--- config.mk ---
export PLATFORM = asap7
export DESIGN_NAME = chef_move_ctrl
export DESIGN_NICKNAME = d
export VERILOG_FILES = /design/src/rtl/chef_move_ctrl.sv
export SDC_FILE = /design/constraint.sdc
export NUM_CORES = 1
export LEC_CHECK = 0
export ABC_CLOCK_PERIOD_IN_PS = 490
export BUFFER_PORTS_ARGS = -buffer_cell BUFx2_ASAP7_75t_R
export CORE_MARGIN = 2
export CORE_UTILIZATION = 55
export CORNER = TC
export DETAILED_ROUTE_END_ITERATION = 8
export GPL_TIMING_DRIVEN = 0
export HOLD_SLACK_MARGIN = 10.0
export PLACE_DENSITY = 0.78
export SLEW_MARGIN = 20
export SYNTH_ARGS = -nofsm -noshare
export SYNTH_HDL_FRONTEND = slang
export SYNTH_SLANG_ARGS = --single-unit
--- constraint.sdc ---
# times in ps, capacitances in fF
create_clock -name frame_clk -period 490 [get_ports frame_clk]
set_clock_uncertainty 10 [all_clocks]
set_input_delay 49 -clock frame_clk [delete_from_list [all_inputs] [get_ports frame_clk]]
set_output_delay 49 -clock frame_clk [all_outputs]
set_load 0.5 [all_outputs]
--- src/rtl/chef_move_ctrl.sv ---
// Per-frame chef movement sequencer: key + map flags -> registered walk/climb/dir/anim.
// Define CHEF_TURN_BUFFER_EN to compile in the 1-entry perpendicular turn buffer.
module chef_move_ctrl #(
  parameter int BUF_FRAMES  = 16,
  parameter int ANIM_PERIOD = 8
) (
  input  logic       Reset,
  input  logic       frame_clk,
  input  logic [7:0] keycode,
  input  logic       freeze,
  input  logic       at_floor,
  input  logic       at_ladder,
  input  logic       ladder_up,
  input  logic       ladder_down,
  input  logic       wall_left,
  input  logic       wall_right,
  output logic       walk,
  output logic       climb,
  output logic [1:0] dir,
  output logic [1:0] anim,
  output logic [1:0] state
);

  localparam logic [1:0] S_IDLE   = 2'd0;
  localparam logic [1:0] S_WALK   = 2'd1;
  localparam logic [1:0] S_CLIMB  = 2'd2;
  localparam logic [1:0] S_FROZEN = 2'd3;

  localparam logic [1:0] DIR_L = 2'd0;
  localparam logic [1:0] DIR_R = 2'd1;
  localparam logic [1:0] DIR_U = 2'd2;
  localparam logic [1:0] DIR_D = 2'd3;

  logic [1:0] state_q, state_d;
  logic [1:0] dir_q, dir_d;
  logic [1:0] anim_q, anim_d;
  logic [7:0] animCnt_q, animCnt_d;
  logic       walk_q, climb_q;

  logic       reqValid;
  logic [1:0] reqDir;
  logic [3:0] legalVec;
  logic [3:0] contOk;
  logic       liveLegal;
  logic       moving;
  logic       bufHit;
  logic [1:0] bufDir;

  always_comb begin
    reqValid = 1'b1;
    reqDir   = DIR_R;
    case (keycode)
      8'h04:   reqDir = DIR_L;
      8'h07:   reqDir = DIR_R;
      8'h1A:   reqDir = DIR_U;
      8'h16:   reqDir = DIR_D;
      default: reqValid = 1'b0;
    endcase
  end

  // Both vectors are indexed by direction code: a fresh start vs. carrying on in that direction.
  assign legalVec  = {at_ladder & ladder_down, at_ladder & ladder_up,
                      at_floor & ~wall_right, at_floor & ~wall_left};
  assign contOk    = {ladder_down, ladder_up, ~wall_right, ~wall_left};
  assign liveLegal = reqValid & legalVec[reqDir];
  assign moving    = (state_q == S_WALK) | (state_q == S_CLIMB);

`ifdef CHEF_TURN_BUFFER_EN
  logic       bufValid_q;
  logic [1:0] bufDir_q;
  logic [7:0] bufCnt_q;
  logic       loadBuf;

  assign bufHit  = bufValid_q & legalVec[bufDir_q];
  assign bufDir  = bufDir_q;
  assign loadBuf = reqValid & ~liveLegal & moving & (reqDir[1] ^ (state_q == S_CLIMB));

  always_ff @(posedge frame_clk or posedge Reset) begin
    if (Reset) begin
      bufValid_q <= 1'b0;
      bufDir_q   <= DIR_R;
      bufCnt_q   <= 8'd0;
    end else if (freeze | liveLegal | bufHit) begin
      bufValid_q <= 1'b0;
    end else if (loadBuf) begin
      bufValid_q <= 1'b1;
      bufDir_q   <= reqDir;
      bufCnt_q   <= 8'(BUF_FRAMES);
    end else if (bufValid_q) begin
      bufCnt_q <= bufCnt_q - 8'd1;
      if (bufCnt_q == 8'd1) bufValid_q <= 1'b0;
    end
  end
`else
  assign bufHit = 1'b0;
  assign bufDir = DIR_R;
`endif

  always_comb begin
    state_d = state_q;
    dir_d   = dir_q;
    if (freeze) begin
      state_d = S_FROZEN;
    end else if (state_q == S_FROZEN) begin
      state_d = S_IDLE;
    end else if (liveLegal) begin
      state_d = reqDir[1] ? S_CLIMB : S_WALK;
      dir_d   = reqDir;
    end else if (bufHit) begin
      state_d = bufDir[1] ? S_CLIMB : S_WALK;
      dir_d   = bufDir;
    end else if (reqValid && moving) begin
      if (!contOk[dir_q]) state_d = S_IDLE;
    end else begin
      state_d = S_IDLE;
    end
  end

  // The counter advances on frames that end up moving, so the first walking frame already counts.
  always_comb begin
    animCnt_d = animCnt_q;
    anim_d    = anim_q;
    if (dir_d != dir_q) begin
      animCnt_d = 8'd0;
      anim_d    = 2'd0;
    end else if ((state_d == S_WALK) || (state_d == S_CLIMB)) begin
      if (animCnt_q == 8'(ANIM_PERIOD - 1)) begin
        animCnt_d = 8'd0;
        anim_d    = anim_q + 2'd1;
      end else begin
        animCnt_d = animCnt_q + 8'd1;
      end
    end
  end

  always_ff @(posedge frame_clk or posedge Reset) begin
    if (Reset) begin
      state_q   <= S_IDLE;
      dir_q     <= DIR_R;
      anim_q    <= 2'd0;
      animCnt_q <= 8'd0;
      walk_q    <= 1'b0;
      climb_q   <= 1'b0;
    end else begin
      state_q   <= state_d;
      dir_q     <= dir_d;
      anim_q    <= anim_d;
      animCnt_q <= animCnt_d;
      walk_q    <= (state_d == S_WALK);
      climb_q   <= (state_d == S_CLIMB);
    end
  end

  assign walk  = walk_q;
  assign climb = climb_q;
  assign dir   = dir_q;
  assign anim  = anim_q;
  assign state = state_q;

endmodule

==> results of run 1 <==
==> where the power goes <==
part	total, mW	switching (mW)	internal (mW)
logic	0.0366	0.0156	0.0210
registers	0.0494	0.00771	0.0417
clock network	0.0249	0.0118	0.0131
==> sequential cells by signal, indices dropped and copies added (netlist names) <==
| register | count |
|---|---|
| climb | 1 |
| dir | 2 |
| state | 2 |
| walk | 1 |
| animCnt_q | 8 |
| anim | 2 |
==> critical path, cell delays in order, from the launching register on <==
cell	delay, ps
DFFASRHQNx1	79
NAND2x1	22
OA211x2	29
AO21x1	24
AND5x2	44
AOI221x1	23
BUFx6f	33
OR3x1	41
XOR2x2	39
AND2x2	19
==> final timing paths <==
check,to,depth (start not counted)
max,animCnt_q[4],9
min,animCnt_q[5],2
max reg2reg,animCnt_q[4],9
min reg2reg,animCnt_q[6],2
max in group asynchronous,dir[0],2
min in group frame_clk,state[0],3
==> logic make-up after synthesis <==
family | share of synthesized area, %
AOI/OAI and AO/OA | 20.95
xor gates and xnor gates | 8.183
buffers and inverters | 5.483
DFF | 34.04
other | 0.2455
and+or+nand+nor | 31.10
==> Yosys cell counts <==
library cell / n / share of area, %
AND5x1: 3 / 2.0
NOR3x1: 1 / 0.90
OA31x2: 1 / 1.2
AND2x2: 14 / 6.9
XNOR2x2: 3 / 2.7
AND3x2: 1 / 0.57
BUFx6f: 1 / 0.82
AND4x1: 3 / 1.7
DFFASRHQNx1: 16 / 34
INVx2: 1 / 0.33
NOR2x1: 4 / 2.0
AO221x1: 2 / 1.6
OAI21x1: 6 / 3.9
XOR2x2: 5 / 4.5
OA211x2: 4 / 2.6
AOI221x1: 2 / 2.3
OR5x1: 1 / 0.65
OR3x1: 5 / 2.5
AO21x1: 10 / 4.9
AOI22x1: 2 / 1.6
TIEHIx1: 1 / 0.25
BUFx2: 1 / 0.41
AOI211x1: 1 / 0.98
XOR2x1: 1 / 0.98
OR4x1: 3 / 1.7
OR2x2: 4 / 2.0
OA21x2: 3 / 1.7
AND5x2: 1 / 1.6
INVx1: 16 / 3.9
AND3x1: 6 / 2.9
NAND3x1: 2 / 1.8
NAND2x1: 8 / 3.9
==> metrics by stage <==
step	cells	utilization (%)
2_1_floorplan	147	-
3_3_place_gp	211	70.53
3_5_place_dp	211	70.53
4_1_cts	215	71.83
5_1_grt	216	72.07
6_report	216	72.07
==> final cells by class <==
type,count,share of cell area [%]
inverter,17,3.469
timing repair buffer,25,8.339
multi-input combinational,96,49.10
tie,16,3.202
tap,40,5.337
sequential,16,27.75
clock buffer,4,1.801
buffer,2,1.001
==> placed cells by master (no fill, tap or decap), types with 4 or more instances in the layout <==
master	Yosys	layout
AND3x1	6	6
DFFASRHQNx1	16	16
AO21x1	10	10
AND2x2	14	14
OR3x1	5	5
BUFx2	1	29
OAI21x1	6	6
NAND2x1	8	8
INVx1	16	16
NOR2x1	4	4
XOR2x2	5	5
OR2x2	4	4
OA211x2	4	4
TIEHIx1	1	16
==> metal layers <==
| metal | GRT usage [%] | vias up | share of wire (%) |
|---|---|---|---|
| M1 | - | 534 | - |
| M2 | 8.293 | 724 | 36 |
| M3 | 8.627 | 72 | 49 |
| M4 | 2.497 | 13 | 10 |
| M5 | 1.601 | 0 | 3.7 |
| M6 | 0 | 0 | 0 |
| M7 | 0 | - | 0 |
==> run metrics, run 1 <==
Setup CP Type=register to register; placed wire-length estimate=283.6 microns; Synth cell types=32; die area=93.92 sq um; final hold vios=0; number of buffers created by CTS=3; Syn-to-layout area delta=22.67%; port bufs=24; Ports=25; DP Worst Slack=95.35 ps; fillers=159; Worst-Skew Late Latency=43 ps; Min Clock Period, post-route=379.1 ps; area of the multi-input gates=10.73 sq um; Slew Viols, Final=0; DRT Wirelength=327 microns; Row Count=20; ANT nets after route=0; synth warn=1; CTS resizes=0; startpoint type of the worst setup path=register; Tot Pwr=0.1109 mW; RSZ-0062 raised after global routing=false; Max-slew headroom=57.05%; Hold Crit Class=input pin to async pin; Worst Path Arrival=397 ps; gr usage total=4.304%; Finished Cell Area=21.86 sq um; clk root buf=BUFx2; # hold bufs at CTS=0; DRT iter0 DRCs=23; DRC=0; #FFs+latches synth=16; CP Max Fanout=10; total grt overflow=0; Die Ht=9.691 microns; share of layout cells above drive strength 1=38.64%; Gate Count Post-Synth=132; power density over the cells=5074 mW/mm^2; final worst slack=110.9 ps; number of H-tree levels=1; RePlAce Congestion=0.4957; routed wl M3=161 microns; CP Capture Type=register; Seq/Total Area, Yosys=34.04%; Sequential Area=6.065 sq um; Syn Area/Cell=0.1350 sq um; core area=30.33 sq um; Vias/cell=6.218; vias in the first global route=1249; n_diodes=0; endpoints failing setup=0; Period Utilization, post-route=77.36%; DIE WIDTH=9.691 microns; Pleak=16.59 nW; pin slew with the least headroom to its limit=137.5 ps; drt wl/cell=1.514 microns; clock buffer depth=2; Max Cap Violations=0; Initial DRT Pass Iterations=2; launching point of the worst reg2reg path=dir[0]; FF-to-FF setup slack=111 ps; nets=194; clk sink count=16; CTS tree=built; peak supply drop=3.018 mV; outcome=finished, final reports clean; Min Hold Slack=22.99 ps; DR vias=1343; Cell Area, Synth=17.82 sq um; Post-CTS Setup Inserts=0; dpl cell area=21.39 sq um; Setup TNS Final=0 ps; M2 WL=119 microns; largest net degree at the start of global routing=17; M4 wire len=33 microns; clock-pin transition on the worst setup and hold timing paths=28 ps; Required @ worst endpoint=508 ps; CP startpoint=dir[0]; Initial Utilization=58.75%; global-route wire length before repair=555 microns; Fmax=2638 MHz
Note: power is estimated with default switching activity, not from simulation.
==> run 2: changes to the inputs <==
Settings changed: ABC_CLOCK_PERIOD_IN_PS 490 to 320, CORE_UTILIZATION 55 to 50, PLACE_DENSITY 0.78 to 0.75.
Clock period 490 ps to 320 ps, I/O delays scaled along.
==> run 2 against run 1 <==
  * The run now ends with setup timing unresolved
  * Final area increased by 5.5%
  * Global-route usage is 0.074 points lower
  * Clock-buffer cell count is the same
  * Via count up 1.9%
  * First-iteration DRC count increased by 91%
  * Final cell count is 6.9% higher
  * Clock power increased by 53%
  * Maximum frequency is 9.1% higher
  * Combinational power grew 64%
  * Sequential power up 53%
  * Register-to-register slack lost 140 ps
  * Hold slack got worse by 9.5 ps
  * Highest routed layer unchanged
==> run metrics, run 2 (synthesized netlist as in run 1, its figures left out) <==
outcome=complete, but fails checks; failing checks=setup timing; total grt overflow=0; nets=207; Pleak=18.83 nW; startpoint type of the worst setup path=register; clock buffer depth=2; final worst slack=-27.53 ps; most frequent cells in the layout=BUFx2, INVx1, DFFASRHQNx1, TIEHIx1, AND2x2; Slew Viols, Final=0; Min Clock Period, post-route=347.5 ps; post-layout util=69.07%; clock power share=21.9%; drt wl/cell=1.437 microns; final hold vios=0; CP peak stage delay=80 ps; Period Utilization, post-route=108.6%; Power Internal=0.1194 mW; Largest Register=animCnt_q; largest net degree at the start of global routing=17; n_diodes=0; CP Capture Type=register; Ports=25; Max Cap Violations=0; hold path depth=3; clock-pin transition on the worst setup and hold timing paths=29 ps; Sw Share=31.11%; die area=99.38 sq um; DIE WIDTH=9.969 microns; DRT Wirelength=332 microns; vias in the first global route=1261; Flop pwr share=43.5%; clk root buf=BUFx2; number of buffers created by CTS=3; Worst Path Arrival=368 ps; Die Ht=9.969 microns; RSZ-0062 raised after global routing=true; critical path depth=9; Vias/cell=5.922; RePlAce Congestion=0.5229; Initial Utilization=53.39%; endpoints failing setup=10; CP max-delay cell=DFFASRHQNx1; DR vias=1368; Tot Pwr=0.1733 mW; power density over the cells=7518 mW/mm^2; clk sink count=16; Initial DRT Pass Iterations=2; DRC=0; gr usage total=4.230%; global-route wire length before repair=556 microns; CTS tree=built; Hold Crit Class=input pin to register; Worst-Skew Late Latency=44 ps; Buf/Inv on CP=1; number of H-tree levels=1; core area=33.37 sq um; Syn-to-layout area delta=29.38%; Comb power frac=34.6%; Row Count=21; DRT iter0 DRCs=44; Required @ worst endpoint=341 ps; sw power=0.05391 mW; placed wire-length estimate=280.6 microns; R2R depth=9; peak supply drop=4.340 mV; Max-slew headroom=58.76%; ANT nets after route=0; pin slew with the least headroom to its limit=132.0 ps; cell family with most CP delay=simple AND/OR/NAND/NOR gates; Fmax=2877 MHz; max FFs per register=8; port bufs=24; commonest non-fill, non-tap cell in the layout=BUFx2; crit path cell chain=NAND2x1, OA211x2, AO21x2, AND5x2, AOI221x1, BUFx6f, OR3x1, XOR2x2, AND2x2; share of layout cells above drive strength 1=43.39%; CP Max Fanout=7; Setup CP Type=register to register
run 2: what timing repair did:
| action | CTS | global route |
|---|---|---|
| resized for setup | 1 | 0 |
| setup buffers | 10 | 2 |
| hold endpoints to repair | 18 | 0 |
| setup endpoints to repair | 10 | 10 |
| hold buffers | 2 | 0 |
| pin swaps | 1 | 3 |
run 2: layout make-up:
class                   count  area (sq um)
multi-input cells          96         10.75
fillers                   181         10.32
flip-flops and latches     16         6.065
repair buffers             38         2.945
well taps                  42         1.225
inverters                  17        0.7582
tie cells                  16        0.6998
clock buffers               4        0.3937
plain buffers               2        0.2187
run 2: routing by layer:
layer | up-vias | routed length [microns] | GRT usage [%]
M4 | 10 | 36 | 1.914
M3 | 72 | 152 | 7.909
M1 | 560 | - | -
M7 | - | 0 | 0
M6 | 0 | 0 | 0
M5 | 0 | 15 | 2.070
M2 | 726 | 128 | 8.891
run 2: through the flow:
stage / hold WS, ps / TNS (ps) / area [sq um] / setup slack (ps) / cells
5_1_grt: 11.88 / -253.7 / 23.05 / -37.29 / 231
3_3_place_gp: 47.17 / -335.5 / 21.45 / -53.03 / 213
6_report: 13.48 / -159.7 / 23.05 / -27.53 / 231
3_5_place_dp: 47.72 / -352.3 / 21.45 / -54.25 / 213
4_1_cts: 12.59 / -151.4 / 22.88 / -28.38 / 229
2_1_floorplan: 27.43 / -81.02 / 18.47 / -22.79 / 147
run 2: tightest hold or removal path: stages:
cell and delay, ps:
BUFx2 15, BUFx2 19, AO21x1 18
run 2: worst paths after layout:
kind | slack (ps) | end | startpoint
setup reg to reg | -28 | animCnt_q[4] | dir[0]
max in group asynchronous | 217 | dir[0] | Reset
hold / removal | 13 | state[0] | freeze
setup / recovery | -28 | animCnt_q[4] | dir[0]
hold reg to reg | 64 | animCnt_q[6] | animCnt_q[6]
min in group asynchronous | 22 | animCnt_q[6] | Reset
run 2: power groups by stage:
stage / combinational [mW] / sequential (mW) / clock (mW)
2_1_floorplan: 0.0463 / 0.0758 / 0
4_1_cts: 0.0590 / 0.0754 / 0.0386
5_1_grt: 0.0628 / 0.0763 / 0.0408
3_5_place_dp: 0.0552 / 0.0774 / 0
6_report: 0.0599 / 0.0754 / 0.0380
3_3_place_gp: 0.0545 / 0.0770 / 0
==> run 3: changes to the inputs <==
Settings changed: CTS_BUF_LIST set to BUFx16f_ASAP7_75t_R, PLACE_DENSITY 0.75 to 0.77.
==> run 3 against run 2 <==
  * Final cell count is 0.43% lower
  * Largest power group is now clock
  * Sequential cell count unchanged
  * Register-to-register slack got worse by 2 ps
  * The flow still finishes with violations (setup timing)
  * Clock power increased by 130%
  * Critical path depth stayed put
  * First-iteration DRC count fell by 75%
  * Global-route usage increased by 0.68 points
  * Via count increased by 5.2%
  * Sequential power grew 1%
  * Highest routed layer unchanged
  * Clock-buffer cell count shrank 1
  * Worst setup slack lost 1.8 ps
==> run metrics, run 3 (synthesized netlist as in run 1, its figures left out) <==
RSZ-0062 raised after global routing=true; ANT nets after route=0; Max-slew headroom=57.31%; Setup TNS Final=-171.7 ps; Initial Utilization=53.39%; total grt overflow=0; peak supply drop=8.131 mV; nets=207; FF-to-FF setup slack=-29 ps; DIE WIDTH=9.969 microns; number of H-tree levels=1; port bufs=24; launching point of the worst reg2reg path=dir[0]; power density over the cells=9494 mW/mm^2; share of layout cells above drive strength 1=43.09%; fillers=170; Min Clock Period, post-route=349.3 ps; R2R depth=9; max FFs per register=8; final worst slack=-29.31 ps; number of buffers created by CTS=3; crit path cell chain=INVx1, AO21x1, AO21x2, AND5x2, AOI221x1, BUFx3, OR4x1, XOR2x2, AND2x2; vias in the first global route=1403; pin slew with the least headroom to its limit=136.6 ps; Vias/cell=6.257; die area=99.38 sq um; global-route wire length before repair=654 microns; Hold Crit Class=input pin to register; Worst-Skew Late Latency=36 ps; CTS tree=built; Pleak=20.29 nW; DRC=0; RePlAce Congestion=0.5105; Largest Register=animCnt_q; endpoints failing setup=10; drt wl/cell=1.730 microns; CP Max Fanout=5; CP max-delay cell=DFFASRHQNx1; Sequential Area=6.065 sq um; clock buffer depth=2; startpoint type of the worst setup path=register; CP Capture Type=register; Initial DRT Pass Iterations=2; failing checks=setup timing; Slew Viols, Final=0; commonest non-fill, non-tap cell in the layout=BUFx2; # hold bufs at CTS=0; DRT Wirelength=398 microns; DR vias=1439; area of the multi-input gates=10.75 sq um; most frequent cells in the layout=BUFx2, INVx1, DFFASRHQNx1, TIEHIx1, AND2x2; gr usage total=4.913%; final hold vios=0; Die Ht=9.969 microns; Max Cap Violations=0; Row Count=21; Fmax=2863 MHz; clk root buf=BUFx16f; largest net degree at the start of global routing=17; Ports=25; CP startpoint=dir[0]; worst r2r dst=animCnt_q[5]; Required @ worst endpoint=328 ps; Worst setup endpoint=animCnt_q[5]; n_diodes=0; placed wire-length estimate=293.5 microns; Worst Path Arrival=358 ps; Setup CP Type=register to register; Syn-to-layout area delta=33.22%; clock-pin transition on the worst setup and hold timing paths=9 ps; DRT iter0 DRCs=11; core area=33.37 sq um; outcome=complete, but fails checks; CP peak stage delay=73 ps; Period Utilization, post-route=109.2%; clk sink count=16; Min Hold Slack=10.18 ps
run 3: cell count changes in the layout (fill, tap and decap cells not counted):
cell     previous run  this run
BUFx8               1         0
BUFx4f              0         1
BUFx16f             0         3
BUFx2              30        25
BUFx6f              1         2
run 3: worst min-delay path by stage:
| stage | slack, ps | endpoint | start | cells after the start |
|---|---|---|---|---|
| detailed placement | 48 | state[0] | freeze | 2 |
| CTS | 10 | state[0] | freeze | 2 |
| global placement | 47 | state[0] | freeze | 2 |
| global route | 11 | state[0] | freeze | 2 |
| floorplan | 27 | state[0] | freeze | 1 |
| finish | 10 | state[0] | freeze | 2 |
run 3: timing repair:
item / in CTS / in global routing
setup buffers: 11 / 2
pin swaps: 4 / 3
gates resized for setup: 4 / 1
endpoints found under the setup margin: 10 / 10
gates cloned: 1 / 0
run 3: final cells by class:
class,instances,share of cell area [%]
buffer,2,0.9214
tap,42,5.160
inverter,17,3.194
multi-input combinational,96,45.27
timing repair buffer,38,12.90
tie,16,2.948
clock buffer,3,4.054
sequential,16,25.55
run 3: critical path, delay by kind of cell (launching register included):
family / cells / cell delay [ps]
compound gates: 3 / 68
xor+xnor: 1 / 35
simple gates: 3 / 91
buf+inv: 2 / 54
flops: 1 / 73
run 3: metrics by stage:
stage               total power [mW]  utilization, %  area (sq um)  worst slack, ps  std cells
global placement              0.1316           64.26         21.45           -52.84        213
global route                  0.2310           71.12         23.74           -36.42        230
finish                        0.2253           71.12         23.74           -29.31        230
CTS                           0.2237           70.51         23.53           -26.64        228
floorplan                     0.1221               -         18.47           -22.79        147
detailed placement            0.1335           64.26         21.45           -54.60        213
run 3: layer usage:
metal  up-vias  track usage (%)  wire length (microns)  part of all wire, %
M1         559                -                      -                    -
M2         795            9.522                    133                   33
M3          73            10.63                    216                   54
M4          12            2.036                     36                  9.0
M5           0            1.573                     11                  2.8
M6           0                0                      0                    0
M7           -                0                      0                    0
run 3: power by group:
part,switching [mW],total (mW),internal (mW)
clock network,0.0226,0.0873,0.0648
logic,0.0262,0.0616,0.0354
registers,0.0116,0.0764,0.0648
total,0.0604,0.225,0.165
